This design was run with a modified .lib file in place of the original IHP SG13G2 PDK's. Gate delays, capacitances and power were changed (see the excerpt below), so these are not the results of the original IHP SG13G2. The PDK's .lef, .gds and wire RC files are unchanged.

$ cat config.mk
export PLATFORM = ihp-sg13g2
export DESIGN_NAME = decode_stage
export DESIGN_NICKNAME = d
export VERILOG_FILES = /design/src/rtl/decode_stage.sv
export SDC_FILE = /design/constraint.sdc
export NUM_CORES = 1
export LEC_CHECK = 0
export ABC_AREA = 0
export BUFFER_PORTS_ARGS = -buffer_cell sg13g2_buf_2
export CAP_MARGIN = 0
export CORE_ASPECT_RATIO = 0.9
export CORE_MARGIN = 22
export CORE_UTILIZATION = 50
export CTS_CLUSTER_DIAMETER = 120
export DETAILED_ROUTE_END_ITERATION = 12
export GPL_TIMING_DRIVEN = 1
export LIB_FILES = /design/modified/sg13g2_stdcell_typ_1p20V_25C.lib
export PLACE_DENSITY = 0.78
export SLEW_MARGIN = 20
export SYNTH_ARGS = -nofsm -noshare
export SYNTH_HDL_FRONTEND = slang
export SYNTH_SLANG_ARGS = --single-unit
export TNS_END_PERCENT = 30
$ cat constraint.sdc
create_clock -name clk_i -period 0.8 [get_ports clk_i]
set_input_delay 0.16 -clock clk_i [delete_from_list [all_inputs] [get_ports clk_i]]
set_output_delay 0.16 -clock clk_i [all_outputs]
set_load 0.05 [all_outputs]
$ cat src/rtl/decode_stage.sv
// Registered RV32I decode stage with valid/ready FIFO toward execute.
// Optional macro DECODE_ILLEGAL_TRAP_EN stores and reports an illegal-opcode flag.
module decode_stage #(
  parameter int PC_W      = 32,
  parameter int BUF_DEPTH = 2
) (
  input  logic                       clk_i,
  input  logic                       rst_ni,
  input  logic                       flush_i,
  input  logic                       in_valid_i,
  output logic                       in_ready_o,
  input  logic [31:0]                in_instr_i,
  input  logic [PC_W-1:0]            in_pc_i,
  output logic                       out_valid_o,
  input  logic                       out_ready_i,
  output logic [31:0]                out_instr_o,
  output logic [PC_W-1:0]            out_pc_o,
  output logic                       RegWrite_o,
  output logic                       MemWrite_o,
  output logic                       Jump_o,
  output logic                       Branch_o,
  output logic                       ALUSrc_o,
  output logic                       Is_U_type_o,
  output logic [1:0]                 ResultSrc_o,
  output logic [1:0]                 ImmSel_o,
  output logic [1:0]                 ALUOp_type_o,
  output logic                       illegal_o,
  output logic [$clog2(BUF_DEPTH):0] count_o
);

  localparam int PW = $clog2(BUF_DEPTH);
  localparam int CW = PW + 1;

  localparam logic [1:0] RESSRC_ALU = 2'd0;
  localparam logic [1:0] RESSRC_MEM = 2'd1;
  localparam logic [1:0] RESSRC_PC4 = 2'd2;

  localparam logic [1:0] IMM_SEL_I = 2'd0;
  localparam logic [1:0] IMM_SEL_S = 2'd1;
  localparam logic [1:0] IMM_SEL_B = 2'd2;
  localparam logic [1:0] IMM_SEL_J = 2'd3;

  localparam logic [1:0] ALUOP_TYPE_ADD    = 2'd0;
  localparam logic [1:0] ALUOP_TYPE_BRANCH = 2'd1;
  localparam logic [1:0] ALUOP_TYPE_R_I    = 2'd2;

  localparam logic [6:0] OP_LUI    = 7'b0110111;
  localparam logic [6:0] OP_AUIPC  = 7'b0010111;
  localparam logic [6:0] OP_JAL    = 7'b1101111;
  localparam logic [6:0] OP_JALR   = 7'b1100111;
  localparam logic [6:0] OP_BRANCH = 7'b1100011;
  localparam logic [6:0] OP_LOAD   = 7'b0000011;
  localparam logic [6:0] OP_STORE  = 7'b0100011;
  localparam logic [6:0] OP_I_ALU  = 7'b0010011;
  localparam logic [6:0] OP_R_ALU  = 7'b0110011;

  generate
    if (BUF_DEPTH < 2 || (BUF_DEPTH & (BUF_DEPTH - 1)) != 0) begin : g_bad_depth
      $error("decode_stage: BUF_DEPTH must be a power of two >= 2");
    end
  endgenerate

  typedef struct packed {
    logic [31:0]     instr;
    logic [PC_W-1:0] pc;
    logic            reg_write;
    logic [1:0]      result_src;
    logic            mem_write;
    logic            jump;
    logic            branch;
    logic            alu_src;
    logic [1:0]      imm_sel;
    logic            is_u_type;
    logic [1:0]      alu_op_type;
`ifdef DECODE_ILLEGAL_TRAP_EN
    logic            illegal;
`endif
  } entry_t;

  entry_t          mem_q [BUF_DEPTH];
  entry_t          dec;
  entry_t          head;
  logic [PW-1:0]   wptr_q;
  logic [PW-1:0]   rptr_q;
  logic [CW-1:0]   count_q;
  logic [6:0]      op;
  logic            push;
  logic            pop;

  assign op = in_instr_i[6:0];

  always_comb begin
    dec             = '0;
    dec.instr       = in_instr_i;
    dec.pc          = in_pc_i;
    dec.result_src  = RESSRC_ALU;
    dec.imm_sel     = IMM_SEL_I;
    dec.alu_op_type = ALUOP_TYPE_R_I;
    unique case (1'b1)
      (op == OP_LUI) || (op == OP_AUIPC): begin
        dec.reg_write   = 1'b1;
        dec.alu_src     = 1'b1;
        dec.is_u_type   = 1'b1;
        dec.alu_op_type = ALUOP_TYPE_ADD;
      end
      (op == OP_JAL): begin
        dec.reg_write   = 1'b1;
        dec.result_src  = RESSRC_PC4;
        dec.jump        = 1'b1;
        dec.alu_src     = 1'b1;
        dec.imm_sel     = IMM_SEL_J;
        dec.alu_op_type = ALUOP_TYPE_ADD;
      end
      (op == OP_JALR): begin
        dec.reg_write   = 1'b1;
        dec.result_src  = RESSRC_PC4;
        dec.jump        = 1'b1;
        dec.alu_src     = 1'b1;
        dec.alu_op_type = ALUOP_TYPE_ADD;
      end
      (op == OP_BRANCH): begin
        dec.branch      = 1'b1;
        dec.imm_sel     = IMM_SEL_B;
        dec.alu_op_type = ALUOP_TYPE_BRANCH;
      end
      (op == OP_LOAD): begin
        dec.reg_write   = 1'b1;
        dec.result_src  = RESSRC_MEM;
        dec.alu_src     = 1'b1;
        dec.alu_op_type = ALUOP_TYPE_ADD;
      end
      (op == OP_STORE): begin
        dec.mem_write   = 1'b1;
        dec.alu_src     = 1'b1;
        dec.imm_sel     = IMM_SEL_S;
        dec.alu_op_type = ALUOP_TYPE_ADD;
      end
      (op == OP_I_ALU): begin
        dec.reg_write = 1'b1;
        dec.alu_src   = 1'b1;
      end
      (op == OP_R_ALU): begin
        dec.reg_write = 1'b1;
      end
      // Unknown opcodes (incl. low bits != 2'b11) become NOPs
      default: begin
`ifdef DECODE_ILLEGAL_TRAP_EN
        dec.illegal = 1'b1;
`endif
      end
    endcase
  end

  assign in_ready_o  = (count_q < CW'(BUF_DEPTH));
  assign out_valid_o = (count_q != '0);
  assign push        = in_valid_i && in_ready_o && !flush_i;
  assign pop         = out_valid_o && out_ready_i && !flush_i;

  always_ff @(posedge clk_i) begin
    if (!rst_ni || flush_i) begin
      wptr_q  <= '0;
      rptr_q  <= '0;
      count_q <= '0;
    end else begin
      if (push) wptr_q <= wptr_q + PW'(1);
      if (pop)  rptr_q <= rptr_q + PW'(1);
      unique case ({push, pop})
        2'b10:   count_q <= count_q + CW'(1);
        2'b01:   count_q <= count_q - CW'(1);
        default: count_q <= count_q;
      endcase
    end
  end

  // Payload storage is intentionally left unreset
  always_ff @(posedge clk_i) begin
    if (push) mem_q[wptr_q] <= dec;
  end

  assign head         = mem_q[rptr_q];
  assign out_instr_o  = head.instr;
  assign out_pc_o     = head.pc;
  assign RegWrite_o   = head.reg_write;
  assign ResultSrc_o  = head.result_src;
  assign MemWrite_o   = head.mem_write;
  assign Jump_o       = head.jump;
  assign Branch_o     = head.branch;
  assign ALUSrc_o     = head.alu_src;
  assign ImmSel_o     = head.imm_sel;
  assign Is_U_type_o  = head.is_u_type;
  assign ALUOp_type_o = head.alu_op_type;
  assign count_o      = count_q;

`ifdef DECODE_ILLEGAL_TRAP_EN
  assign illegal_o = head.illegal;
`else
  assign illegal_o = 1'b0;
`endif

endmodule

$ cat ihp-sg13g2_excerpts/config.mk
# Some lines of ihp-sg13g2/config.mk
# A value set with ?= is a default, which the design's own settings replace.
export DONT_USE_CELLS += \
sg13g2_lgcp_1 \
sg13g2_sighold \
sg13g2_slgcp_1 \
sg13g2_dfrbp_2
export IO_PLACER_V ?= Metal2
export IO_PLACER_H ?= Metal3
export MIN_ROUTING_LAYER    ?= Metal2
export MAX_ROUTING_LAYER    ?= Metal5
$ cat ihp-sg13g2_excerpts/tech.lef
# Some lines of ihp-sg13g2/lef/sg13g2_tech.lef
LAYER Metal2
  TYPE ROUTING ;
  DIRECTION VERTICAL ;
  PITCH 0.48 ;
  WIDTH 0.20 ;
END Metal2
LAYER Metal3
  TYPE ROUTING ;
  DIRECTION HORIZONTAL ;
  PITCH 0.42 ;
  WIDTH 0.20 ;
END Metal3
LAYER Metal4
  TYPE ROUTING ;
  DIRECTION VERTICAL ;
  PITCH 0.48 ;
  WIDTH 0.20 ;
END Metal4
LAYER Metal5
  TYPE ROUTING ;
  DIRECTION HORIZONTAL ;
  PITCH 0.42 ;
  WIDTH 0.20 ;
END Metal5
# Some lines of ihp-sg13g2/lef/sg13g2_stdcell.lef
SITE CoreSite
  CLASS CORE ;
  SIZE 0.48 BY 3.78 ;
END CoreSite
$ cat ihp-sg13g2_excerpts/setRC.tcl
# Some lines of ihp-sg13g2/setRC.tcl
# kohm/um and pF/um, for estimates until the routed wires are extracted.
set_layer_rc -layer Metal2 -resistance 2.53519E-03 -capacitance 1.69121E-04
set_layer_rc -layer Metal3 -resistance 1.54329E-03 -capacitance 1.82832E-04
set_layer_rc -layer Metal4 -resistance 6.31424E-04 -capacitance 1.66454E-04
set_layer_rc -layer Metal5 -resistance 6.84051E-04 -capacitance 8.57431E-05
set_wire_rc -signal -resistance 2.07259E-03 -capacitance 1.73072E-04
set_wire_rc -clock -resistance 2.48603E-03 -capacitance 1.44812E-04
$ cat ihp-sg13g2_excerpts/modified/cells.lib
/* Modified .lib (not the original IHP SG13G2 values) */
/* Excerpt of the modified library that the flow read. Cells: for some kinds of gate, the type with
   the most instances after synthesis (run 1). Some cells of the worst setup path after layout (run
   1) are included. Some of that path's arcs have their delay table, with only the index points near
   the path's slews and loads. Of an arc's conditions, only those that set its delay on the path are
   kept. The other tables are samples, cut to their first index points. Everything else is left out.
   */
/* /design/modified/sg13g2_stdcell_typ_1p20V_25C.lib (modified) */
library (sg13g2_stdcell_typ_1p20V_25C) {
  delay_model : table_lookup;
  capacitive_load_unit (1,pf);
  leakage_power_unit : "1pW";
  time_unit : "1ns";
  voltage_unit : "1V";
  nom_voltage : 1.2;
  power_lut_template (POWER_7x7ds1) {
    variable_1 : input_transition_time;
    variable_2 : total_output_net_capacitance;
  }
  lu_table_template (TIMING_DELAY_7x7ds1) {
    variable_1 : input_net_transition;
    variable_2 : total_output_net_capacitance;
  }
  power_lut_template (passive_POWER_7x1ds1) {
    variable_1 : input_transition_time;
  }
  cell (sg13g2_a21oi_1) {
    area : 9.072;
    cell_leakage_power : 61.8176;
    pin (Y) {
      direction : "output";
      function : "!((A1*A2)+B1)";
      timing () {
        related_pin : "A1";
        timing_sense : negative_unate;
        timing_type : combinational;
        cell_rise (TIMING_DELAY_7x7ds1) {
          index_1 ("0.0186, 0.0966");
          index_2 ("0.001, 0.0234, 0.039");
          values ( \
            "0.0469102, 0.178703, 0.268736", \
            "0.0726478, 0.211162, 0.301619" \
          );
        }
      }
    }
    pin (A1) {
      direction : "input";
      capacitance : 0.00265225;
    }
    pin (A2) {
      direction : "input";
      capacitance : 0.00268355;
    }
    pin (B1) {
      direction : "input";
      capacitance : 0.0025329;
    }
  }
  cell (sg13g2_and2_1) {
    area : 9.072;
    cell_leakage_power : 129.353;
    pin (X) {
      direction : "output";
      function : "(A*B)";
      timing () {
        related_pin : "A";
        timing_sense : positive_unate;
        timing_type : combinational;
        cell_rise (TIMING_DELAY_7x7ds1) {
          index_1 ("0.0186, 0.0966, 0.174");
          index_2 ("0.001, 0.0234");
          values ( \
            "0.0391155, 0.0796984", \
            "0.0581074, 0.0992645", \
            "0.0705705, 0.112215" \
          );
        }
      }
    }
    pin (A) {
      direction : "input";
      capacitance : 0.0020849;
    }
    pin (B) {
      direction : "input";
      capacitance : 0.00207962;
    }
  }
  cell (sg13g2_buf_4) {
    area : 14.5152;
    pin (X) {
      direction : "output";
      function : "A";
      timing () {
        related_pin : "A";
        timing_sense : positive_unate;
        timing_type : combinational;
        cell_fall (TIMING_DELAY_7x7ds1) {
          index_1 ("0.0186, 0.0966, 0.174");
          index_2 ("0.001, 0.0936");
          values ( \
            "0.0611957, 0.124113", \
            "0.0978482, 0.161754", \
            "0.122034, 0.187985" \
          );
        }
      }
    }
    pin (A) {
      direction : "input";
      capacitance : 0.00307278;
    }
  }
  cell (sg13g2_buf_8) {
    area : 23.5872;
    cell_leakage_power : 644.202;
    pin (X) {
      direction : "output";
      function : "A";
      timing () {
        related_pin : "A";
        timing_sense : positive_unate;
        timing_type : combinational;
        cell_rise (TIMING_DELAY_7x7ds1) {
          index_1 ("0.0186, 0.0966");
          index_2 ("0.001, 0.1872");
          values ( \
            "0.054753, 0.126137", \
            "0.0918049, 0.164341" \
          );
        }
      }
      internal_power () {
        related_pin : "A";
        rise_power (POWER_7x7ds1) {
          index_1 ("0.0186, 0.0966, 0.174");
          index_2 ("0.001, 0.1872");
          values ( \
            "0.0258342, 0.0287888", \
            "0.0253253, 0.0273698", \
            "0.0256433, 0.0269419" \
          );
        }
      }
    }
    pin (A) {
      direction : "input";
      capacitance : 0.0071096;
    }
  }
  cell (sg13g2_dfrbpq_1) {
    area : 48.9888;
    cell_leakage_power : 265.468;
    pin (Q) {
      direction : "output";
      function : "IQ";
    }
    pin (CLK) {
      direction : "input";
      capacitance : 0.0026312;
      internal_power () {
        rise_power (passive_POWER_7x1ds1) {
          index_1 ("0.0186, 0.0966");
          values ( \
            "0.0109363, 0.0105539" \
          );
        }
      }
    }
    pin (D) {
      direction : "input";
      capacitance : 0.00134864;
    }
    pin (RESET_B) {
      direction : "input";
      capacitance : 0.00483233;
    }
    ff (IQ,IQN) {
      clear : "RESET_B'";
      clocked_on : "CLK";
      next_state : "D";
    }
  }
  cell (sg13g2_dfrbpq_2) {
    area : 50.8032;
    pin (Q) {
      direction : "output";
      function : "IQ";
      timing () {
        related_pin : "CLK";
        timing_sense : non_unate;
        timing_type : rising_edge;
        cell_rise (TIMING_DELAY_7x7ds1) {
          index_1 ("0.0186, 0.0966");
          index_2 ("0.001, 0.0468, 0.078");
          values ( \
            "0.132308, 0.189004, 0.223415", \
            "0.161972, 0.21866, 0.253046" \
          );
        }
      }
    }
    pin (CLK) {
      direction : "input";
      capacitance : 0.00264011;
    }
    pin (D) {
      direction : "input";
      capacitance : 0.00135212;
    }
    pin (RESET_B) {
      direction : "input";
      capacitance : 0.00487418;
    }
    ff (IQ,IQN) {
      clear : "RESET_B'";
      clocked_on : "CLK";
      next_state : "D";
    }
  }
  cell (sg13g2_inv_1) {
    area : 5.4432;
    cell_leakage_power : 39.692;
    pin (Y) {
      direction : "output";
      function : "!(A)";
      timing () {
        related_pin : "A";
        timing_sense : negative_unate;
        timing_type : combinational;
        cell_rise (TIMING_DELAY_7x7ds1) {
          index_1 ("0.0186, 0.0966");
          index_2 ("0.001, 0.0234, 0.039");
          values ( \
            "0.0211816, 0.0874438, 0.131981", \
            "0.0410284, 0.1312, 0.177512" \
          );
        }
      }
    }
    pin (A) {
      direction : "input";
      capacitance : 0.00215059;
    }
  }
  cell (sg13g2_mux2_1) {
    area : 18.144;
    cell_leakage_power : 115.779;
    pin (X) {
      direction : "output";
      function : "(!S*A0)+(S*A1)";
      timing () {
        related_pin : "S";
        timing_sense : negative_unate;
        timing_type : combinational;
        when : "(A0 * !A1)";
        cell_fall (TIMING_DELAY_7x7ds1) {
          index_1 ("0.0186, 0.0966, 0.174");
          index_2 ("0.001, 0.0234, 0.039");
          values ( \
            "0.0831642, 0.12281, 0.144487", \
            "0.103195, 0.142798, 0.164548", \
            "0.11596, 0.155492, 0.177331" \
          );
        }
      }
      internal_power () {
        related_pin : "S";
        rise_power (POWER_7x7ds1) {
          index_1 ("0.0186, 0.0966, 0.174");
          index_2 ("0.001, 0.0234");
          values ( \
            "0.00943984, 0.00983566", \
            "0.00934485, 0.0097206", \
            "0.0093124, 0.00961452" \
          );
        }
      }
    }
    pin (A0) {
      direction : "input";
      capacitance : 0.00241908;
    }
    pin (A1) {
      direction : "input";
      capacitance : 0.00250961;
    }
    pin (S) {
      direction : "input";
      capacitance : 0.00439377;
    }
  }
  cell (sg13g2_nand2_1) {
    area : 7.2576;
    cell_leakage_power : 43.0602;
    pin (Y) {
      direction : "output";
      function : "!(A*B)";
      timing () {
        related_pin : "A";
        timing_sense : negative_unate;
        timing_type : combinational;
        cell_rise (TIMING_DELAY_7x7ds1) {
          index_1 ("0.0186, 0.0966, 0.174");
          index_2 ("0.001, 0.0234, 0.039");
          values ( \
            "0.016357, 0.0625394, 0.0936691", \
            "0.031468, 0.0932494, 0.12549", \
            "0.0390091, 0.117582, 0.153672" \
          );
        }
      }
    }
    pin (A) {
      direction : "input";
      capacitance : 0.00236646;
    }
    pin (B) {
      direction : "input";
      capacitance : 0.00244206;
    }
  }
  cell (sg13g2_nor2_1) {
    area : 7.2576;
    cell_leakage_power : 60.5342;
    pin (Y) {
      direction : "output";
      function : "!(A+B)";
      timing () {
        related_pin : "A";
        timing_sense : negative_unate;
        timing_type : combinational;
        cell_rise (TIMING_DELAY_7x7ds1) {
          index_1 ("0.0186, 0.0966, 0.174");
          index_2 ("0.001, 0.0234, 0.039");
          values ( \
            "0.0432063, 0.178105, 0.270577", \
            "0.0675789, 0.210161, 0.302945", \
            "0.080822, 0.238132, 0.332099" \
          );
        }
      }
    }
    pin (A) {
      direction : "input";
      capacitance : 0.00258458;
    }
    pin (B) {
      direction : "input";
      capacitance : 0.0024812;
    }
  }
  cell (sg13g2_o21ai_1) {
    area : 9.072;
    cell_leakage_power : 102.578;
    pin (Y) {
      direction : "output";
      function : "!((A1+A2)*B1)";
      timing () {
        related_pin : "A1";
        timing_sense : negative_unate;
        timing_type : combinational;
        cell_rise (TIMING_DELAY_7x7ds1) {
          index_1 ("0.0186, 0.0966, 0.174");
          index_2 ("0.001, 0.0234");
          values ( \
            "0.0541416, 0.181138", \
            "0.0772321, 0.207386", \
            "0.092246, 0.22985" \
          );
        }
      }
    }
    pin (A1) {
      direction : "input";
      capacitance : 0.00256238;
    }
    pin (A2) {
      direction : "input";
      capacitance : 0.00253886;
    }
    pin (B1) {
      direction : "input";
      capacitance : 0.00243932;
    }
  }
  cell (sg13g2_or3_1) {
    area : 12.7008;
    cell_leakage_power : 104.854;
    pin (X) {
      direction : "output";
      function : "(A+B+C)";
      timing () {
        related_pin : "A";
        timing_sense : positive_unate;
        timing_type : combinational;
        cell_rise (TIMING_DELAY_7x7ds1) {
          index_1 ("0.0186, 0.0966, 0.174");
          index_2 ("0.001, 0.0234, 0.039");
          values ( \
            "0.045835, 0.0938599, 0.124894", \
            "0.0748638, 0.123169, 0.154174", \
            "0.0945997, 0.14368, 0.174659" \
          );
        }
      }
    }
    pin (A) {
      direction : "input";
      capacitance : 0.00191973;
    }
    pin (B) {
      direction : "input";
      capacitance : 0.00187045;
    }
    pin (C) {
      direction : "input";
      capacitance : 0.00177828;
    }
  }
  cell (sg13g2_tiehi) {
    area : 7.2576;
    cell_leakage_power : 47.6142;
    pin (L_HI) {
      direction : "output";
      function : "1";
    }
  }
  cell (sg13g2_xor2_1) {
    area : 14.5152;
    cell_leakage_power : 107.194;
    pin (X) {
      direction : "output";
      function : "(A^B)";
      timing () {
        related_pin : "A";
        timing_sense : non_unate;
        timing_type : combinational;
        cell_rise (TIMING_DELAY_7x7ds1) {
          index_1 ("0.0186, 0.0966");
          index_2 ("0.001, 0.0234, 0.039");
          values ( \
            "0.04933, 0.16016, 0.236068", \
            "0.0733653, 0.187964, 0.264119" \
          );
        }
      }
    }
    pin (A) {
      direction : "input";
      capacitance : 0.00551546;
    }
    pin (B) {
      direction : "input";
      capacitance : 0.00493019;
    }
  }
}
# results with the modified .lib
## Word-level counts from Yosys, hierarchy flattened

Memories as Yosys holds them, arrays and structs flattened. A register that Yosys moved wholly into a read port is not among the register bits.
Index checks and enable logic that the tools add are counted.

| operators by class | value |
|---|---|
| shift operators | 0 |
| $mul | 0 |
| add/sub/neg operators | 4 |
| muxes and demuxes | 14 |
| reduce and logical (&&, ||, !) cells | 14 |
| equality and inequality tests | 11 |
| bitwise operators | 0 |
| magnitude comparators | 1 |
| div/mod/pow operators | 0 |

Operators by type and width:

| cell | count |
|---|---|
| 7-bit by 6-bit == test with 1-bit output, second input constant | 3 |
| 7-bit == test, second input constant | 3 |
| 7-bit by 5-bit == test with 1-bit output, second input constant | 2 |
| 2-bit case mux with 2 select lines | 3 |
| 6-bit OR reduction | 2 |
| 1-bit 2-to-1 mux | 10 |
| 7-bit by 2-bit == test with 1-bit output, second input constant | 1 |
| 2-bit case mux with 3 select lines | 1 |
| 5-bit OR reduction | 1 |
| 1-bit logical AND | 4 |
| 2-bit nonzero test | 2 |
| 1-bit adder, second input constant | 2 |
| 2-bit by 1-bit adder with 2-bit output, second input constant | 1 |
| 2-bit by 1-bit == test with 1-bit output, second input constant | 1 |
| 2-bit == test, second input constant | 1 |
| 1-bit zero test | 2 |
| 1-bit logical OR | 2 |
| 2-bit < comparator, second input constant | 1 |
| 2-bit OR reduction | 1 |
| 2-bit by 1-bit subtractor with 2-bit output, second input constant | 1 |

| word-level totals | value |
|---|---|
| latch bits | 0 |
| bits in read-only memories | 0 |
| memory bits (writable) | 152 |
| memories kept | 1 |
| bits in registers | 4 |

Memory list:

| name | words | bits a word | read ports | clocked after Yosys merged registers in | wr ports | RTL line | RTL |
|---|---|---|---|---|---|---|---|
| mem_q | 2 | 76 | 1 | 1 | 1 | 80 | `entry_t mem_q [BUF_DEPTH];` |

## Depth between registers and ports, before layout

Gate-level depths: netlist (run 1).

| logic depth | value |
|---|---|
| depth after elaboration | 5 |
| gate-level depth with buffers | 7 |
| gate-level depth less buffers | 4 |

## Worst setup path before layout (run 1)

OpenSTA, ideal clock, no wires.

| timing path | value |
|---|---|
| kind | flip-flop to output port |
| from | reg (tool-made name) |
| to | out ALUOp_type_o[0] |
| required time | 0.640 ns |
| cell stages (with the launch flop) | 5 |
| path slack | -0.120 ns |
| data arrival time | 0.760 ns |
| path through | dfrbpq_1 -> buf_1 -> buf_1 -> mux2_1 -> buf_1 |

RTL lines:

| element | RTL line | RTL |
|---|---|---|
| to (decl) | 26 | `output logic [1:0] ALUOp_type_o,` |

## Cells and area after synthesis (run 1), for the excerpt's cell types

Cells by type:

| cell type | count | total area (sq um) |
|---|---|---|
| mux2_1 | 206 | 3,737.7 |
| dfrbpq_1 | 153 | 7,495.3 |
| nand2_1 | 19 | 137.9 |
| o21ai_1 | 17 | 154.2 |
| buf_8 | 14 | 330.2 |
| nor2_1 | 12 | 87.1 |
| a21oi_1 | 6 | 54.4 |
| inv_1 | 6 | 32.7 |
| buf_4 | 5 | 72.6 |
| xor2_1 | 2 | 29.0 |
| or3_1 | 2 | 25.4 |
| and2_1 | 2 | 18.1 |
| tiehi | 1 | 7.3 |
| types not in the excerpt (13) | 39 | 382.7 |
| total | 484 | 12,564.6 |

## Slew, load and delay along the final worst setup path (run 1)

With extracted wires. A load is pins plus wire; the timer also models wire resistance, so a delay can differ from the table's value at that load.

| launch | value |
|---|---|
| kind | flip-flop to output port |
| clock arrival at the launching flip-flop | 0.3300 ns |

Arcs:

| cell type | pins | transitions | wire delay to the input (ns) | input slew (ns) | fanout | output load (pF) | cell delay (ns) | output arrival (ns) |
|---|---|---|---|---|---|---|---|---|
| dfrbpq_2 | CLK to Q | rise to rise | 0.0000 | 0.0234 | 3 | 0.0284 | 0.1678 | 0.4978 |
| buf_8 | A to X | rise to rise | 0.0002 | 0.0543 | 8 | 0.0870 | 0.1029 | 0.6009 |
| buf_4 | A to X | rise to rise | 0.0014 | 0.0549 | 4 | 0.0264 | 0.1088 | 0.7112 |
| mux2_1 | S to X | rise to fall | 0.0001 | 0.0420 | 1 | 0.0094 | 0.1040 | 0.8153 |
| buf_4 | A to X | fall to fall | 0.0001 | 0.0312 | 1 | 0.0599 | 0.1056 | 0.9210 |

| at the end point | value |
|---|---|
| data arrival time | 0.9233 ns |
| required time | 0.6400 ns |
| path slack | -0.2833 ns |

# results with the modified .lib
==> results of run 1 <==
-- synth_stat cells, drive strengths merged --
| master | number | share of area [%] |
|---|---|---|
| mux2 | 206 | 30 |
| dfrbpq | 153 | 60 |
| buf | 36 | 4.3 |
| nand2 | 19 | 1.1 |
| o21ai | 17 | 1.2 |
| nor2 | 12 | 0.69 |
| a21oi | 6 | 0.43 |
| inv | 6 | 0.26 |
| nor2b | 6 | 0.49 |
| a22oi | 4 | 0.35 |
| nor3 | 4 | 0.46 |
| and2 | 2 | 0.14 |
| nand2b | 2 | 0.14 |
| nand3 | 2 | 0.14 |
| or3 | 2 | 0.20 |
| xor2 | 2 | 0.23 |
| nand4 | 1 | 0.087 |
| or2 | 1 | 0.072 |
| tiehi | 1 | 0.058 |
| tielo | 1 | 0.058 |
| xnor2 | 1 | 0.12 |
-- flip-flops by register name, summed over array words and instances, names as in the netlist, named ones only --
signal,count
wptr_q,1
mem_q,148
rptr_q,1
count_o,2
-- worst register-to-register path, delay by kind of cell (launching register included) --
family,cells,stage delay (ns)
multiplexers,1,0.10
flip-flops,1,0.14
AND/OR/NAND/NOR,2,0.22
buffers and inverters,3,0.36
-- power by group through the flow --
stage | clock, mW | combinational, mW | sequential, mW
final | 6.84 | 3.86 | 12.6
after global routing | 7.28 | 4.08 | 12.7
after CTS | 6.83 | 3.76 | 12.6
after detailed placement | 0 | 3.14 | 12.6
after global placement | 0 | 3.08 | 12.6
after floorplan | 0 | 2.48 | 12.4
-- layer usage --
metal / vias up / routed length, um / track usage, %
Metal3: 59 / 10700 / 13.0
Metal1: 2594 / - / -
Metal4: 0 / 267 / 0
Metal5: - / 0 / 0
Metal2: 2255 / 16200 / 23.2
-- cell usage in the layout (no fill, tap or decap), drive strengths merged --
cell	Yosys	layout
nor2	12	12
buf	36	280
and2	2	2
xor2	2	2
nand4	1	1
xnor2	1	1
mux2	206	206
nor3	4	4
a22oi	4	4
o21ai	17	17
dlygate4sd3	0	60
nand2	19	19
nand2b	2	2
dfrbpq	153	153
tiehi	1	153
or3	2	2
tielo	1	1
nand3	2	2
nor2b	6	6
a21oi	6	6
inv	6	6
or2	1	1
-- stage by stage --
step                utilization [%]  hold WS, ns
finish                         77.9       0.0426
global route                   77.9       0.0224
CTS                            77.0      0.00333
detailed placement             61.3        0.207
global placement               61.3        0.205
floorplan                         -        0.197
-- repair_timing --
item | 4_1_cts | 5_1_grt
gates resized for setup | 188 | 22
setup buffers | 1 | 2
endpoints found under the setup margin | 205 | 219
pin swaps | 2 | 1
endpoints found under the hold margin | 121 | 0
hold buffers | 60 | 0
-- kinds of logic (layout without fill, tap and decap cells) --
family	after synthesis	after routing
buffers and inverters	42	346
AOI/OAI and AO/OA	27	27
and+or+nand+nor	51	51
DFF	153	153
other	2	154
xor gates and xnor gates	3	3
muxes	206	206
-- layout make-up --
type | count | area [sq um] | area share (%)
clock buffer | 56 | 1610 | 8.40
inverter | 6 | 34.5 | 0.180
multi-input combinational | 287 | 4490 | 23.5
sequential | 153 | 7500 | 39.2
tie | 154 | 1120 | 5.84
timing repair buffer | 284 | 4370 | 22.9
-- worst max path at each step --
stage | start | to | slack (ns) | cells past startpoint
after floorplan | flop | ALUOp_type_o[1] | -0.03 | 4
after global placement | in_valid_i | mem_q[1][35] | -0.18 | 6
after detailed placement | in_valid_i | mem_q[1][38] | -0.19 | 6
after CTS | flop | out_pc_o[25] | -0.30 | 4
after global routing | flop | out_instr_o[25] | -0.34 | 4
final | flop | out_instr_o[25] | -0.28 | 4
==> reports/metrics.cfg, run 1 <==
[routing]
drt_iter0_markers = 183
drc_errors = 0
vias = 4908
firstDrtPassIters = 4
drt_wl_total_mm = 27.2
post_drt_wl_per_cell_um = 28.9
antenna_left = 0
routed_via_density = 5.22

[logic_synthesis]
synth-compound-area-share_pct = 2.01
ys_warn_count = 1
synth_comb_area_leader = multiplexers
synth_cell_types = 26
synthCells = 484
ys_ff_latch = 153
synth.area.mux_share_pct = 29.7
synth_area_sq_mm = 0.0126
seq_area_frac_synth_pct = 59.7
syn_area_per_cell_sq_um = 26.0
synth-simple-area-share_pct = 3.54
synth-xor-area-share_pct = 0.347

[pwr]
irDropWorstVdd_mv = 20.7
power_density_mw_per_mm2 = 1220
power_frac_seq_pct = 54.1
finalPower_mw = 23.3
p_switching_mw = 4.95
power_frac_comb_pct = 16.6
internal_power_mw = 18.4
p_sw_share_pct = 21.2
p_clk_share_pct = 29.4
power_leakage_nw = 440

[final_layout]
nets = 1004
diodes = 0
stdcell_count = 940
syn_to_final_growth_pct = 52.2
final_area_sq_mm = 0.0191
drive_gt1_share_pct = 28.2
fillers = 821

[cts]
cts_tree = done
cts_inserted_buffers = 49
clockBufferDepth = 3
clockRootBuffer = buf_8
htreeDepth = 5
clk_pin_slew_ns = 0.02
cts_sinks = 153
clock_latency_ns = 0.35

[grt]
grt_max_degree = 17
grt_first_pass_wirelength_mm = 39.7
track_usage_pct = 8.71
grt-ovfl-total = 0
grt_pass1_vias = 5446
antenna_found_initial = 1

[hold_path]
min-delay-start = in_valid_i
hold_path_end = count_o[0]
worstHoldPathCells = 3
hold_path.class = in -> reg

[timing]
fin_worst_skew_ns = 0.0194
final-setup-viol-count = 143
worstMarginPinSlew_ns = 0.154
grt_setup_unrepaired = true
slew_violations = 0
max_freq_mhz = 923
finalSetupTns_ns = -20.91
fanout_violations = 1
fin_crit_ns = 1.08
finalCritPeriodShare_pct = 135
timing.slew.headroom_pct = 93.9
postLayoutSetupSlackWorst_ns = -0.283
hold_viol = 0

[placed_design]
gp_congestion = 0.559
placed_area_sq_mm = 0.0151
placed_cells = 821
post-dp-hpwl_mm = 18.6
place_ws_ns = -0.194
port_buffers = 148

[floorplan]
initial_core_util_pct = 51.2
rows = 39
dieArea_sq_mm = 0.0410
die_h_um = 194
core-area_sq_mm = 0.0246
ios = 150
die_w_um = 211
well_tap_count = 0

[worst_setup_path]
r2r_slack_ns = -0.11
cp_top_family = buffers and inverters
critical_path.cell_chain = buf_8 -> buf_4 -> mux2_1 -> buf_4
cp_common_cell = buf_4
worst-path-max-fanout = 8
rr_worst_depth = 6
r2r-start = count_o[1]
crit_type = reg -> out
slowest_stage = dfrbpq_2
path_buf_inv = 3
timing.rr.end = mem_q[1][12]
critPathArrivalTime_ns = 0.92
required_ns = 0.64
cp-end-kind = output port
worstSetupStartpointType = flop
slowest_delay_ns = 0.17

[run_status]
status = complete, but fails checks
violations = max-fanout violations, negative setup slack

[flow_run]
maxCapViolations = 0

Power figures use the tool's default switching activity.
==> inputs of run 2 (changes only) <==
--- a/config.mk
+++ b/config.mk
@@ -7,13 +7,14 @@
 export LEC_CHECK = 0
 export ABC_AREA = 0
 export BUFFER_PORTS_ARGS = -buffer_cell sg13g2_buf_2
-export CAP_MARGIN = 0
+export CAP_MARGIN = 20
 export CORE_ASPECT_RATIO = 0.9
 export CORE_MARGIN = 22
 export CORE_UTILIZATION = 50
 export CTS_CLUSTER_DIAMETER = 120
 export DETAILED_ROUTE_END_ITERATION = 12
 export GPL_TIMING_DRIVEN = 1
+export HOLD_SLACK_MARGIN = 0.12
 export LIB_FILES = /design/modified/sg13g2_stdcell_typ_1p20V_25C.lib
 export PLACE_DENSITY = 0.78
 export SLEW_MARGIN = 20
# results with the modified .lib
==> run 2 against run 1 <==
The run still ends with max-fanout violations, negative setup slack unresolved. Power rose by 0.14%. Clock skew barely moved. Combinational power barely moved. Cell area rose by 0.89%. Global-route usage barely moved. Core utilization rose by 0.69 points. First-iteration DRC count fell by 11%. Count of clock-buffer cells in the layout did not move. Worst setup slack improved by 0.00094 ns.
==> reports/metrics.cfg, run 2 (synthesis gave the netlist of run 1 again) <==
[run_status]
status = complete, but fails checks
violations = max-fanout violations, negative setup slack

[cts]
clock_latency_ns = 0.35  ; about the same
cts_inserted_buffers = 49  ; unchanged
cts_sinks = 153  ; unchanged
htreeDepth = 5  ; unchanged
clockRootBuffer = buf_8
cts_tree = done
clockBufferDepth = 3  ; unchanged
clk_pin_slew_ns = 0.02  ; about the same

[final_layout]
post-route-util_pct = 78.6  ; +0.69 points
layout_commonest_cell = mux2_1
syn_to_final_growth_pct = 53.5
seq_area_sq_mm = 0.00750  ; unchanged
top_register = mem_q
fillers = 807  ; -1.7%
final_area_sq_mm = 0.0193  ; +0.89%
diodes = 0  ; unchanged
final_cell_mix = mux2_1 (202), tiehi (153), dfrbpq_1 (150)
largest_register_ff_count = 148  ; unchanged
stdcell_count = 950  ; +1.1%
nets = 1014  ; +1.0%
multiInputGateArea_sq_mm = 0.00451  ; +0.32%
drive_gt1_share_pct = 28.3  ; +0.12 points

[worst_setup_path]
slowest_stage = dfrbpq_2
required_ns = 0.64  ; about the same
worstSetupStartpointType = flop
critPathArrivalTime_ns = 0.92  ; about the same
slowest_delay_ns = 0.17  ; about the same
r2r-start = count_o[1]
critical_path.cell_chain = buf_8 -> buf_4 -> mux2_1 -> buf_4
worst-path-max-fanout = 8  ; unchanged
cp_top_family = buffers and inverters
path_buf_inv = 3  ; unchanged
crit_type = reg -> out
r2r_slack_ns = -0.10  ; about the same
cp_common_cell = buf_4
cp-end-kind = output port

[grt]
grt_max_degree = 17  ; unchanged
grt-ovfl-total = 0  ; unchanged
track_usage_pct = 8.74  ; +0.036 points
grt_first_pass_wirelength_mm = 39.9  ; +0.49%
grt_pass1_vias = 5456  ; +0.18%
antenna_found_initial = 1  ; unchanged

[placed_design]
post-dp-hpwl_mm = 18.6  ; unchanged
gp_congestion = 0.559  ; unchanged
placed_area_sq_mm = 0.0151  ; unchanged
port_buffers = 148  ; unchanged
placed_cells = 821  ; unchanged

[floorplan]
well_tap_count = 0  ; unchanged
core-area_sq_mm = 0.0246  ; unchanged
die_h_um = 194  ; unchanged
initial_core_util_pct = 51.2  ; unchanged
rows = 39  ; unchanged
dieArea_sq_mm = 0.0410  ; unchanged
ios = 150  ; unchanged
die_w_um = 211  ; unchanged

[timing]
worstMarginPinSlew_ns = 0.153  ; -0.000802 ns
fin_crit_ns = 1.08  ; -0.000938 ns
grt_setup_unrepaired = true
fanout_violations = 1  ; unchanged
timing.slew.headroom_pct = 93.9  ; about the same
slew_violations = 0  ; unchanged
postLayoutSetupSlackWorst_ns = -0.282  ; +0.000938 ns
max_freq_mhz = 924  ; about the same
final-setup-viol-count = 141  ; -1.4%
fin_worst_skew_ns = 0.0198  ; +0.000336 ns
finalCritPeriodShare_pct = 135  ; about the same
finalSetupTns_ns = -20.70  ; +0.217 ns
hold_viol = 0  ; unchanged

[routing]
antenna_left = 0  ; unchanged
firstDrtPassIters = 4  ; unchanged
post_drt_wl_per_cell_um = 28.8  ; -0.33%
routed_via_density = 5.24  ; +0.36%
drt_iter0_markers = 162  ; -11%
drc_errors = 0  ; unchanged
drt_wl_total_mm = 27.4  ; +0.73%
vias = 4978  ; +1.4%

[pwr]
power_density_mw_per_mm2 = 1210  ; -0.74%
finalPower_mw = 23.3  ; +0.14%
power_leakage_nw = 435  ; -1.2%
irDropWorstVdd_mv = 20.7  ; about the same

[hold_path]
hold_path.class = in -> reg
min-delay-start = flush_i

[flow_run]
maxCapViolations = 0  ; unchanged

[run 2: cell count changes in the layout (fill, tap and decap cells not counted), sizes merged]
| cell | delta |
|---|---|
| dlygate4sd3 | +9 |
| buf | +1 |
[run 2: cell type report]
class                      count  share of cell area (%)
sequential                   153                    38.9
timing repair buffer         294                    23.5
multi-input combinational    287                    23.4
clock buffer                  56                    8.32
tie                          154                    5.79
inverter                       6                   0.179
[run 2: final timing paths]
kind / end / cells after the start
worst min register to register: mem_q[0][11] / 2
worst max-delay path: out_instr_o[25] / 4
worst min-delay path: mem_q[1][68] / 3
worst max register to register: mem_q[1][12] / 6
[run 2: repair_timing]
action	CTS	global route
resized for setup	188	26
endpoints found under the setup margin	205	227
hold buffers	68	2
setup buffers	1	2
pin swaps	2	1
hold endpoints to repair	148	4
[run 2: per-stage QoR]
step | worst slack [ns] | hold WS, ns
4_1_cts | -0.298 | 0.0392
2_1_floorplan | -0.0290 | 0.197
3_5_place_dp | -0.194 | 0.207
6_report | -0.282 | 0.0537
3_3_place_gp | -0.176 | 0.205
5_1_grt | -0.339 | 0.0303
[run 2: worst min-delay path, stage by stage]
cell and delay, ns:
buf_2 0.07, nor3_2 0.06, mux2_1 0.07
[run 2: layer usage]
| metal | global-route usage, % | up-vias | routed length, um |
|---|---|---|---|
| Metal5 | 0 | - | 7 |
| Metal4 | 0 | 2 | 288 |
| Metal3 | 13.0 | 64 | 10700 |
| Metal2 | 23.4 | 2297 | 16300 |
| Metal1 | - | 2615 | - |
[run 2: power breakdown]
part | total, mW | internal, mW | switching [mW]
Sequential | 12.6 | 12.1 | 0.516
Clock | 6.85 | 4.36 | 2.49
Combinational | 3.88 | 1.93 | 1.96
Total | 23.3 | 18.4 | 4.96
==> inputs of run 3 (changes only) <==
--- a/config.mk
+++ b/config.mk
@@ -17,6 +17,7 @@
 export HOLD_SLACK_MARGIN = 0.12
 export LIB_FILES = /design/modified/sg13g2_stdcell_typ_1p20V_25C.lib
 export PLACE_DENSITY = 0.78
+export RECOVER_POWER = 50
 export SLEW_MARGIN = 20
 export SYNTH_ARGS = -nofsm -noshare
 export SYNTH_HDL_FRONTEND = slang
# results with the modified .lib
==> run 3 against run 2 <==
Non-clock buffer count unchanged. Critical endpoint unchanged. Sequential share of layout area increased by 0.051 points. Fmax about the same. Register-to-register slack got worse by 0.11 ns. The flow still finishes with violations (max-fanout violations, negative setup slack). Flip-flop and latch count unchanged. Global-route usage unchanged.
==> reports/metrics.cfg, run 3 (synthesis gave the netlist of run 1 again) <==
[worst_setup_path]
r2r-start = count_o[1]
timing.rr.end = mem_q[1][12]
r2r_slack_ns = -0.21  ; -0.11 ns
critPathArrivalTime_ns = 0.92  ; about the same
worstSetupStartpointType = flop
rr_worst_depth = 6  ; unchanged
crit_type = reg -> out
worst-path-max-fanout = 8  ; unchanged
cp-end-kind = output port
required_ns = 0.64  ; about the same

[cts]
clockRootBuffer = buf_8
cts_inserted_buffers = 49  ; unchanged
clock_latency_ns = 0.35  ; about the same
cts_tree = done
clk_pin_slew_ns = 0.02  ; about the same
htreeDepth = 5  ; unchanged
clockBufferDepth = 3  ; unchanged
cts_sinks = 153  ; unchanged

[final_layout]
largest_register_ff_count = 148  ; unchanged
stdcell_count = 950  ; unchanged
syn_to_final_growth_pct = 53.3
diodes = 0  ; unchanged
fillers = 810  ; +0.37%
layout_commonest_cell = mux2_1
top_register = mem_q
final_cell_mix = mux2_1 (202), tiehi (153), dfrbpq_1 (150)
post-route-util_pct = 78.5  ; -0.10 points
drive_gt1_share_pct = 27.9  ; -0.42 points
nets = 1014  ; unchanged

[grt]
grt_max_degree = 17  ; unchanged
track_usage_pct = 8.74  ; unchanged
grt_pass1_vias = 5456  ; unchanged
grt-ovfl-total = 0  ; unchanged
antenna_found_initial = 1  ; unchanged
grt_first_pass_wirelength_mm = 39.9  ; unchanged

[placed_design]
placed_cells = 821  ; unchanged
port_buffers = 148  ; unchanged
place_ws_ns = -0.194  ; unchanged
gp_congestion = 0.559  ; unchanged
post-dp-hpwl_mm = 18.6  ; unchanged

[pwr]
p_clk_share_pct = 29.3  ; about the same
power_leakage_nw = 436  ; +0.15%
internal_power_mw = 18.4  ; about the same
power_frac_seq_pct = 54.0  ; about the same
power_density_mw_per_mm2 = 1210  ; about the same
power_frac_comb_pct = 16.6  ; about the same
finalPower_mw = 23.3  ; about the same
p_switching_mw = 4.96  ; -0.10%
irDropWorstVdd_mv = 20.7  ; about the same
p_sw_share_pct = 21.2  ; about the same

[routing]
firstDrtPassIters = 4  ; unchanged
wl_metal4_um = 278  ; -3.5%
drt_iter0_markers = 184  ; +14%
drt_wl_total_mm = 27.4  ; about the same
routedLengthmetal2_mm = 16.4  ; about the same
post_drt_wl_per_cell_um = 28.8  ; about the same
routed_via_density = 5.23  ; -0.12%
antenna_left = 0  ; unchanged
wl_metal3_mm = 10.8  ; +0.27%
vias = 4972  ; -0.12%
drc_errors = 0  ; unchanged

[hold_path]
min-delay-start = flush_i
hold_path.class = in -> reg
hold_path_end = mem_q[1][68]
worstHoldPathCells = 3  ; unchanged

[timing]
slew_violations = 0  ; unchanged
postLayoutSetupSlackWorst_ns = -0.283  ; -0.000246 ns
fin_crit_ns = 1.08  ; +0.000246 ns
fanout_violations = 1  ; unchanged
final-setup-viol-count = 173  ; +23%
grt_setup_unrepaired = true
fin_worst_skew_ns = 0.0197  ; -0.000122 ns
hold_viol = 0  ; unchanged
max_freq_mhz = 924  ; about the same
timing.slew.headroom_pct = 91.3  ; -2.6 points
worstMarginPinSlew_ns = 0.219  ; +0.0657 ns
finalCritPeriodShare_pct = 135  ; about the same

[floorplan]
die_h_um = 194  ; unchanged
initial_core_util_pct = 51.2  ; unchanged
die_w_um = 211  ; unchanged
ios = 150  ; unchanged
rows = 39  ; unchanged
well_tap_count = 0  ; unchanged
dieArea_sq_mm = 0.0410  ; unchanged
core-area_sq_mm = 0.0246  ; unchanged

[run_status]
status = complete, but fails checks
violations = max-fanout violations, negative setup slack

[flow_run]
maxCapViolations = 0  ; unchanged

[run 3: layer usage]
metal | share of wire (%) | global-route usage (%)
Metal5 | 0.026 | 0
Metal2 | 60 | 23.4
Metal4 | 1.0 | 0
Metal3 | 39 | 13.0
[run 3: cell type report]
type	count	area, sq um	share of cell area, %
sequential	153	7500	38.9
multi-input combinational	287	4490	23.3
clock buffer	56	1610	8.33
tie	154	1120	5.80
inverter	6	34.5	0.179
timing repair buffer	294	4510	23.4
[run 3: how the worst max path moves through the flow]
stage,startpoint,to
2_1_floorplan,flop,ALUOp_type_o[1]
3_3_place_gp,in_valid_i,mem_q[1][35]
3_5_place_dp,in_valid_i,mem_q[1][38]
4_1_cts,flop,out_pc_o[25]
5_1_grt,count_o[1],mem_q[1][23]
6_report,flop,out_instr_o[25]
[run 3: power by group through the flow]
stage	clock (mW)	combinational, mW	sequential [mW]
after floorplan	0	2.48	12.4
after global placement	0	3.08	12.6
after detailed placement	0	3.14	12.6
after CTS	6.83	3.77	12.6
after global routing	7.28	4.10	12.7
final	6.84	3.88	12.6
[run 3: critical path: stages (launching register included)]
cell and delay (ns):
dfrbpq_2 0.17, buf_8 0.10, buf_4 0.11, mux2_1 0.10, buf_4 0.11
[run 3: per-stage QoR]
stage / hold slack, ns / cell area (sq um) / TNS [ns]
2_1_floorplan: 0.197 / 13700 / -0.0511
4_1_cts: 0.0392 / 19000 / -34.26
3_5_place_dp: 0.207 / 15100 / -25.23
5_1_grt: 0.0593 / 19300 / -41.69
3_3_place_gp: 0.205 / 15100 / -21.84
6_report: 0.0685 / 19300 / -28.64
[run 3: repair_timing]
action / in CTS / in global routing
endpoints found under the setup margin: 205 / 227
resized for setup: 188 / 26
pin swaps: 2 / 1
hold buffers: 68 / 2
hold endpoints to repair: 148 / 4
setup buffers: 1 / 2
